`config.mk`:
```
export PLATFORM = ihp-sg13g2
export DESIGN_NAME = stream_demux_flat
export DESIGN_NICKNAME = d
export VERILOG_FILES = /design/src/rtl/stream_demux_pkg.sv /design/src/rtl/stream_demux_if.sv /design/src/rtl/stream_demux_fifo.sv /design/src/rtl/stream_demux.sv /design/src/flat_wrapper.sv
export SDC_FILE = /design/constraint.sdc
export NUM_CORES = 1
export LEC_CHECK = 0
export CAP_MARGIN = 10
export CORE_AREA = 20 20 138 141
export CTS_BUF_LIST = sg13g2_buf_8 sg13g2_buf_16
export DETAILED_ROUTE_END_ITERATION = 10
export DIE_AREA = 0 0 158 161
export DONT_BUFFER_PORTS = 1
export PLACE_DENSITY = 0.85
export SYNTH_ARGS = -nofsm -noshare
export SYNTH_HDL_FRONTEND = slang
export SYNTH_SLANG_ARGS = --single-unit
```
`constraint.sdc`:
```
create_clock -name clk -period 1.4 [get_ports clk]
set_input_delay 0.07 -clock clk [delete_from_list [all_inputs] [get_ports clk]]
set_output_delay 0.07 -clock clk [all_outputs]
set_load 0.05 [all_outputs]
```
`src/rtl/stream_demux_pkg.sv`:
```
// Shared constants for the stream demultiplexer.
//   DEMUX_DATA_W : default payload width
//   DEMUX_DEPTH  : default entries per output FIFO
//   PORT1_SEL / PORT2_SEL : in_sel encodings for the two destinations
//   count_w()    : width of an occupancy counter able to hold 0..depth
package demux_pkg;

  localparam int   DEMUX_DATA_W = 8;
  localparam int   DEMUX_DEPTH  = 4;
  localparam logic PORT1_SEL    = 1'b0;
  localparam logic PORT2_SEL    = 1'b1;

  function automatic int count_w(input int depth);
    return $clog2(depth) + 1;
  endfunction

endpackage

```
`src/rtl/stream_demux_if.sv`:
```
// Bundle of the demultiplexer's stream signals.
//   in_*   : one valid/ready input stream with destination tag in_sel
//   out1_* : first-word-fall-through output port 1 plus its occupancy
//   out2_* : same for port 2
// modport master : producer/consumer side (drives in_*, outN_ready)
// modport slave  : demultiplexer side
interface stream_demux_if
  import demux_pkg::*;
#(
  parameter int DATA_W = DEMUX_DATA_W,
  parameter int DEPTH  = DEMUX_DEPTH
);

  localparam int CNT_W = count_w(DEPTH);

  logic [DATA_W-1:0] in_data;
  logic              in_sel;
  logic              in_valid;
  logic              in_ready;

  logic [DATA_W-1:0] out1_data;
  logic              out1_valid;
  logic              out1_ready;
  logic [CNT_W-1:0]  out1_count;

  logic [DATA_W-1:0] out2_data;
  logic              out2_valid;
  logic              out2_ready;
  logic [CNT_W-1:0]  out2_count;

  modport master (
    output in_data, in_sel, in_valid, out1_ready, out2_ready,
    input  in_ready, out1_data, out1_valid, out1_count,
           out2_data, out2_valid, out2_count
  );

  modport slave (
    input  in_data, in_sel, in_valid, out1_ready, out2_ready,
    output in_ready, out1_data, out1_valid, out1_count,
           out2_data, out2_valid, out2_count
  );

endinterface

```
`src/rtl/stream_demux_fifo.sv`:
```
// sync_fifo: single-clock first-word-fall-through FIFO.
//   clk, rst        : clock, synchronous active-high reset (clears storage too)
//   wr_en, wr_data  : push request; ignored while full
//   full            : no free entry (a same-cycle pop does not make room)
//   rd_en           : pop request; ignored while empty
//   rd_data         : memory[read pointer], the current head
//   empty, count    : occupancy status
module sync_fifo #(
  parameter int DATA_W = 8,
  parameter int DEPTH  = 4
) (
  input  logic                   clk,
  input  logic                   rst,
  input  logic                   wr_en,
  input  logic [DATA_W-1:0]      wr_data,
  output logic                   full,
  input  logic                   rd_en,
  output logic [DATA_W-1:0]      rd_data,
  output logic                   empty,
  output logic [$clog2(DEPTH):0] count
);

  localparam int PTR_W = $clog2(DEPTH);
  localparam int CNT_W = PTR_W + 1;

  logic [DATA_W-1:0] mem_q [DEPTH];
  logic [PTR_W-1:0]  wr_ptr_q, wr_ptr_d;
  logic [PTR_W-1:0]  rd_ptr_q, rd_ptr_d;
  logic [CNT_W-1:0]  count_q, count_d;
  logic              push, pop;

  assign full    = (count_q == CNT_W'(DEPTH));
  assign empty   = (count_q == '0);
  assign push    = wr_en && !full;
  assign pop     = rd_en && !empty;
  assign rd_data = mem_q[rd_ptr_q];
  assign count   = count_q;

  // Pointers wrap naturally because DEPTH is a power of two; the separate
  // counter distinguishes full from empty when the pointers are equal.
  always_comb begin
    // NOTE: every output of this block gets a default first, so no path
    // leaves a variable unassigned and no latch is inferred.
    wr_ptr_d = wr_ptr_q;
    rd_ptr_d = rd_ptr_q;
    count_d  = count_q;
    if (push) wr_ptr_d = wr_ptr_q + PTR_W'(1);
    if (pop)  rd_ptr_d = rd_ptr_q + PTR_W'(1);
    unique case ({push, pop})
      2'b10:   count_d = count_q + CNT_W'(1);
      2'b01:   count_d = count_q - CNT_W'(1);
      default: count_d = count_q;
    endcase
  end

  // NOTE: sequential state is updated with non-blocking assignments so all
  // registers see pre-edge values regardless of statement order.
  always_ff @(posedge clk) begin
    if (rst) begin
      wr_ptr_q <= '0;
      rd_ptr_q <= '0;
      count_q  <= '0;
      // NOTE: the storage array is cleared on reset on purpose, so the head
      // reads back as zero immediately after reset rather than stale data.
      for (int i = 0; i < DEPTH; i++) mem_q[i] <= '0;
    end else begin
      wr_ptr_q <= wr_ptr_d;
      rd_ptr_q <= rd_ptr_d;
      count_q  <= count_d;
      if (push) mem_q[wr_ptr_q] <= wr_data;
    end
  end

endmodule

```
`src/rtl/stream_demux.sv`:
```
// stream_demux: registered 1-to-2 stream demultiplexer.
//   clk, rst : clock, synchronous active-high reset
//   bus      : stream_demux_if.slave -- input stream with in_sel tag, two
//              FWFT output ports with independent ready and occupancy.
// Each accepted word is steered into the FIFO picked by in_sel; the
// consumers then drain their FIFOs independently.
module stream_demux
  import demux_pkg::*;
#(
  parameter int DATA_W = DEMUX_DATA_W,
  parameter int DEPTH  = DEMUX_DEPTH
) (
  input  logic          clk,
  input  logic          rst,
  stream_demux_if.slave bus
);

  logic full1, full2;
  logic empty1, empty2;
  logic in_ready_w;
  logic accept;
  logic wr1, wr2;

  // Ready looks only at the selected FIFO's registered fullness, never at
  // the consumers' ready, so there is no ready-to-ready combinational path.
  // A word for a full port stalls the whole input: no reordering.
  assign in_ready_w   = (bus.in_sel == PORT2_SEL) ? !full2 : !full1;
  assign bus.in_ready = in_ready_w;
  assign accept       = bus.in_valid && in_ready_w;
  assign wr1          = accept && (bus.in_sel == PORT1_SEL);
  assign wr2          = accept && (bus.in_sel == PORT2_SEL);

  assign bus.out1_valid = !empty1;
  assign bus.out2_valid = !empty2;

  sync_fifo #(.DATA_W(DATA_W), .DEPTH(DEPTH)) u_fifo1 (
    .clk     (clk),
    .rst     (rst),
    .wr_en   (wr1),
    .wr_data (bus.in_data),
    .full    (full1),
    .rd_en   (bus.out1_ready),
    .rd_data (bus.out1_data),
    .empty   (empty1),
    .count   (bus.out1_count)
  );

  sync_fifo #(.DATA_W(DATA_W), .DEPTH(DEPTH)) u_fifo2 (
    .clk     (clk),
    .rst     (rst),
    .wr_en   (wr2),
    .wr_data (bus.in_data),
    .full    (full2),
    .rd_en   (bus.out2_ready),
    .rd_data (bus.out2_data),
    .empty   (empty2),
    .count   (bus.out2_count)
  );

endmodule

```
`src/flat_wrapper.sv`:
```
// flat-port wrapper written by rule: the top's interface ports become plain ports
module stream_demux_flat import demux_pkg::*;
#(
  parameter int DATA_W = DEMUX_DATA_W,
  parameter int DEPTH  = DEMUX_DEPTH
)
  (clk, rst, bus_in_data, bus_in_sel, bus_in_valid, bus_out1_ready, bus_out2_ready, bus_in_ready, bus_out1_data, bus_out1_valid, bus_out1_count, bus_out2_data, bus_out2_valid, bus_out2_count);
  stream_demux_if #(.DATA_W(DATA_W), .DEPTH(DEPTH)) bus_i ();
  input  logic clk;
  input  logic rst;
  input wire logic [$bits(bus_i.in_data)-1:0] bus_in_data;
  input wire logic [$bits(bus_i.in_sel)-1:0] bus_in_sel;
  input wire logic [$bits(bus_i.in_valid)-1:0] bus_in_valid;
  input wire logic [$bits(bus_i.out1_ready)-1:0] bus_out1_ready;
  input wire logic [$bits(bus_i.out2_ready)-1:0] bus_out2_ready;
  output wire logic [$bits(bus_i.in_ready)-1:0] bus_in_ready;
  output wire logic [$bits(bus_i.out1_data)-1:0] bus_out1_data;
  output wire logic [$bits(bus_i.out1_valid)-1:0] bus_out1_valid;
  output wire logic [$bits(bus_i.out1_count)-1:0] bus_out1_count;
  output wire logic [$bits(bus_i.out2_data)-1:0] bus_out2_data;
  output wire logic [$bits(bus_i.out2_valid)-1:0] bus_out2_valid;
  output wire logic [$bits(bus_i.out2_count)-1:0] bus_out2_count;
  assign bus_i.in_data = bus_in_data;
  assign bus_i.in_sel = bus_in_sel;
  assign bus_i.in_valid = bus_in_valid;
  assign bus_i.out1_ready = bus_out1_ready;
  assign bus_i.out2_ready = bus_out2_ready;
  assign bus_in_ready = bus_i.in_ready;
  assign bus_out1_data = bus_i.out1_data;
  assign bus_out1_valid = bus_i.out1_valid;
  assign bus_out1_count = bus_i.out1_count;
  assign bus_out2_data = bus_i.out2_data;
  assign bus_out2_valid = bus_i.out2_valid;
  assign bus_out2_count = bus_i.out2_count;
  stream_demux #(.DATA_W(DATA_W), .DEPTH(DEPTH)) u_core (.clk(clk), .rst(rst), .bus(bus_i));
endmodule
```
Word level (Yosys, flattened, before mapping)
Memories as Yosys holds them, arrays and structs flattened. A register that Yosys moved wholly into a read port is not among the register bits.
Index checks and enable logic that the tools add are counted.

operators by class
  $add $sub $neg = 8
  $mul = 0
  divide/modulo/power cells = 0
  $lt $le $gt $ge = 0
  eq/ne operators = 6
  shift operators = 0
  muxes and demuxes = 21
  bitwise operators = 1
  reduce and logical (&&, ||, !) cells = 17

operators with widths
  cell                   number
  $mux W8                2
  $reduce_or A8 Y1       2
  $mux W2                6
  $pmux W3 S2            2
  $mux W1                11
  $add A2 B1 Y2 const B  4
  $logic_and A1 B1 Y1    7
  $add A3 B1 Y3 const B  2
  $eq A3 B3 Y1 const B   2
  $logic_not A3 Y1       2
  $sub A3 B1 Y3 const B  2
  $eq A2 B1 Y1 const B   2
  $eq A2 B2 Y1 const B   2
  $logic_not A1 Y1       4
  $reduce_bool A2 Y1     2
  $not A1 Y1             1

storage, ports and cells
  bits in registers = 14
  bits in latches = 0
  RAM bits = 64
  bits in read-only memories = 0
  input bits = 14
  output and inout bits = 25
  logic and storage cells = 61
  memories kept = 2

memories
  name                  words  width  rd ports  clocked after memory_dff  wr ports  RTL line                 RTL
  u_core.u_fifo1.mem_q  4      8      1         1                         4         stream_demux_fifo.sv:26  logic [DATA_W-1:0] mem_q [DEPTH];
  u_core.u_fifo2.mem_q  4      8      1         1                         4         stream_demux_fifo.sv:26

Longest topological paths before layout
  depth in word-level cells = 11
  mapped depth = 7
  depth with buffers taken out = 4

By module
From an unflattened synthesis, not the netlist that was laid out.

unflattened totals
  cells, all modules = 395
  area total of the unflattened synthesis = 7,765.6 um2

by module, submodules not included
  module                       instances  cells an instance  area an instance (um2)
  sync_fifo at u_core.u_fifo2  1          179                3,844.7
  sync_fifo at u_core.u_fifo1  1          208                3,842.9
  stream_demux                 1          8                  78.0

Least setup slack after synthesis
Ideal clock, no wire load.

  kind = register to register
  start point = register u_core.u_fifo1.count_q[2], in the netlist u_core.u_fifo1.count[2]
  end point = memory u_core.u_fifo1.mem_q[0][0]
  library setup time = 0.126 ns
  data arrival time = 1.035 ns
  data required time = 1.274 ns
  setup slack = 0.239 ns
  stages on the path, launching flop included = 7
  path buffers = 2
  cell sequence = dfrbpq_1 nor2b_2 a21o_1 buf_4 buf_4 o21ai_1 a21oi_1

RTL lines
  element                 RTL line                 RTL
  from (decl)             stream_demux_fifo.sv:29  logic [CNT_W-1:0] count_q, count_d;
  from (signal assigned)  stream_demux_fifo.sv:69  count_q <= count_d;
  to (decl)               stream_demux_fifo.sv:26

==> metrics.txt <==
buffer depth of the longest clock path=2; Final setup viols=0; Layout area overhead=18.5%; Die Area=roughly 25,000 sq um; failing checks=fanout limit; total wire length=approximately 17,000 microns; Max Slew Vio Count=0; Remaining Overflow, GRT=0; R2R depth=7; first-pass GRT wire length=around 26,000 microns; hold slack=approximately 15 ps; crit-path cells=nand2b_1 -> o21ai_1 -> buf_4 -> buf_1 -> o21ai_1 -> a21oi_1 -> dlygate4sd3_1; share of cells above drive strength 1=under 10%; Worst EP arrival=between 1500 and 2000 ps; CP required=about 1600 ps; gpl congestion=around 0.47; CTS Sinks=just over 80; R2R Path Start=u_core.u_fifo2.count[0]; Root Buffer=buf_8; final instance area=9570 sq um; initial antenna violation count=0; post-layout net count=579; largest net degree at the start of global routing=between 60 and 70; Syn Inst Count=443; period utilisation layout=95.9%; vias per inst=between 6 and 7; CTS Buf Count=17; sequential share of the synthesized area=about half; number of max-fanout violations in the final report=1; Worst IR Drop VDD=roughly 7.4 mV; Worst slew margin=between 80% and 90%; Post-Syn Area=~8000 sq um; Most common cell on crit path=o21ai_1; CP Capture Point=u_core.u_fifo2.mem_q[0][7]; outcome=finished with violations; # DRC=0; worst stage delay on the critical path=between 300 and 400 ps; first-pass iteration count of the detailed router=5; FF-to-FF setup slack=60 ps; diodes inserted=0; Synth area leader=dfrbpq_1; DRT iter0 DRCs=about 320; crit path buf inv count=3; Setup crit start kind=flop; Clock Skew=between 9 and 10 ps; Die Wd=between 150 and 200 microns; Synth Area per Inst=about 18 sq um; CP Capture Type=flop; Crit path max-delay family=buffers and inverters; FMAX=0.745 GHz; Antenna Nets Post-Route=0; crit-path max FO=7; synth warn=1; Cell Rows=31; CP startpoint=u_core.u_fifo2.count[0]; IO Port Bufs=0; Chip Height=between 150 and 200 microns; vias in the first global route=around 3.7k; initial core utilization=58.6%; Slowest-stage cell, CP=dlygate4sd3_1; io pins=39; PD cells=between 600 and 700 nW/um^2; register bit total from synthesis=82; Netlist cell types=34; Final Util=just under 70%; Core ar.=about 14,000 sq um; tap cells=0; Clock transition at path regs=around 30 ps; Final min period=~1300 ps; Leakage Power=approximately 340 nW; hold crit path type=in2reg; H-Tree Depth=4; CTS tree=built; total number of vias=4,032; measured slew at the worst slew-check pin=312 ps; Final Hold Violating Endpoints=0; Avg WL per Cell=30.0 microns; Placed Area=8210 sq um; number of max-cap violations=0; detailed-placement wirelength estimate=approximately 11,000 microns; kind of critical path=reg2reg; Synth top area share=about 50%; Worst R2R End=u_core.u_fifo2.mem_q[0][7]; Main synth FF type=dfrbpq_1; number of cells on the critical path=7; most area-consuming cells after synthesis=dfrbpq_1, a21oi_1, mux4_1; GRT Overall Usage=9.11%; clock latency on the worst-skew pair=roughly 300 ps
-- worst register-to-register path: stages (launching register included) --
cell and delay, ps:
dfrbpq_2 210, nand2b_1 110, o21ai_1 150, buf_4 140
buf_1 80, o21ai_1 70, a21oi_1 90, dlygate4sd3_1 380
-- metrics by stage --
step                      total power, W  std cells  setup TNS, ps  setup WS (ps)
after floorplan                  0.00361        524              0            239
after global placement           0.00358        507              0            316
after detailed placement         0.00359        507              0            269
after CTS                        0.00618        564              0           20.5
after global routing             0.00634        577         -0.943         -0.943
final                            0.00619        577              0           57.7
-- final cells by class --
type                    count  area (sq um)
repair buffers             75           795
flip-flops and latches     82          4020
fillers                   561          4210
clock buffers              17           749
tie cells                  82           595
inverters                   6          38.1
clock inverters            14          76.2
multi-input cells         301          3300
-- cell usage after synthesis (4+ instances only) --
cell type,count
nand3b_1,11
a21oi_1,73
nor2_1,16
o21ai_1,61
a21oi_2,5
nand2b_1,6
dfrbpq_1,82
buf_8,8
xor2_1,4
nand2_1,22
buf_1,15
nand3_1,55
buf_2,7
buf_4,19
a21o_1,4
mux4_1,16
-- placed cells by master, fill, tap and decap left out, drive strengths merged --
cell type	instances
or3	2
o21ai	61
a21oi	78
nor2b	4
xnor2	3
dfrbpq	82
xor2	4
nor4	3
nand4	3
and3	1
inv	20
nand3b	11
or2	3
nand2	22
a221oi	2
nor2	18
tiehi	82
mux4	16
nor3	3
nand2b	7
a21o	4
dlygate4sd3	26
nand3	55
buf	66
and2	1
-- what timing repair did --
item,in CTS,in global routing
endpoints found under the setup margin,0,8
hold buffers,26,0
resized for setup,0,7
hold endpoints to repair,82,0
setup buffers,0,2
-- worst min-delay path by stage --
stage	startpoint	endpoint	slack (ps)	cells after the start
6_report	bus_in_valid	u_core.u_fifo1.wr_ptr_q[1]	20	4
5_1_grt	bus_in_sel	u_core.u_fifo2.mem_q[1][0]	20	4
4_1_cts	bus_in_valid	u_core.u_fifo1.wr_ptr_q[1]	1	4
3_5_place_dp	rst	u_core.u_fifo2.mem_q[3][0]	160	1
3_3_place_gp	rst	u_core.u_fifo2.count[0]	160	1
2_1_floorplan	bus_out1_ready	u_core.u_fifo1.count[1]	250	2
-- kinds of logic (layout without fill, tap and decap cells) --
group                     after synthesis  in the layout  share of synthesized area [%]
AOI/OAI and AO/OA                     145            145                           16.9
and+or+nand+nor                       133            133                           15.0
DFF                                    82             82                           49.7
buffers and inverters                  59            112                           9.45
muxes                                  16             16                           7.55
xor gates and xnor gates                7              7                           1.26
other                                   1             82                         0.0898
-- metal layers --
layer   up-vias  routed length [microns]  track usage [%]
Metal5        -                       22                0
Metal4        6                     1580            0.318
Metal3      279                     6480             12.1
Metal2     1908                     9230             25.5
Metal1     1839                        -                -
-- flip-flops by register name (all words and copies together) (netlist names), named ones only --
register	flops
u_core.u_fifo2.rd_ptr_q	2
u_core.u_fifo1.rd_ptr_q	2
u_core.u_fifo1.count	3
u_core.u_fifo2.wr_ptr_q	2
u_core.u_fifo1.mem_q	32
u_core.u_fifo1.wr_ptr_q	2
u_core.u_fifo2.mem_q	32
u_core.u_fifo2.count	3
-- report_power, final --
| part | total, W | internal [W] | switching [W] |
|---|---|---|---|
| logic | 0.000397 | 0.000143 | 0.000253 |
| clock network | 0.00253 | 0.00174 | 0.000793 |
| registers | 0.00327 | 0.00324 | 0.0000271 |
Note: power is estimated with default switching activity, not from simulation.
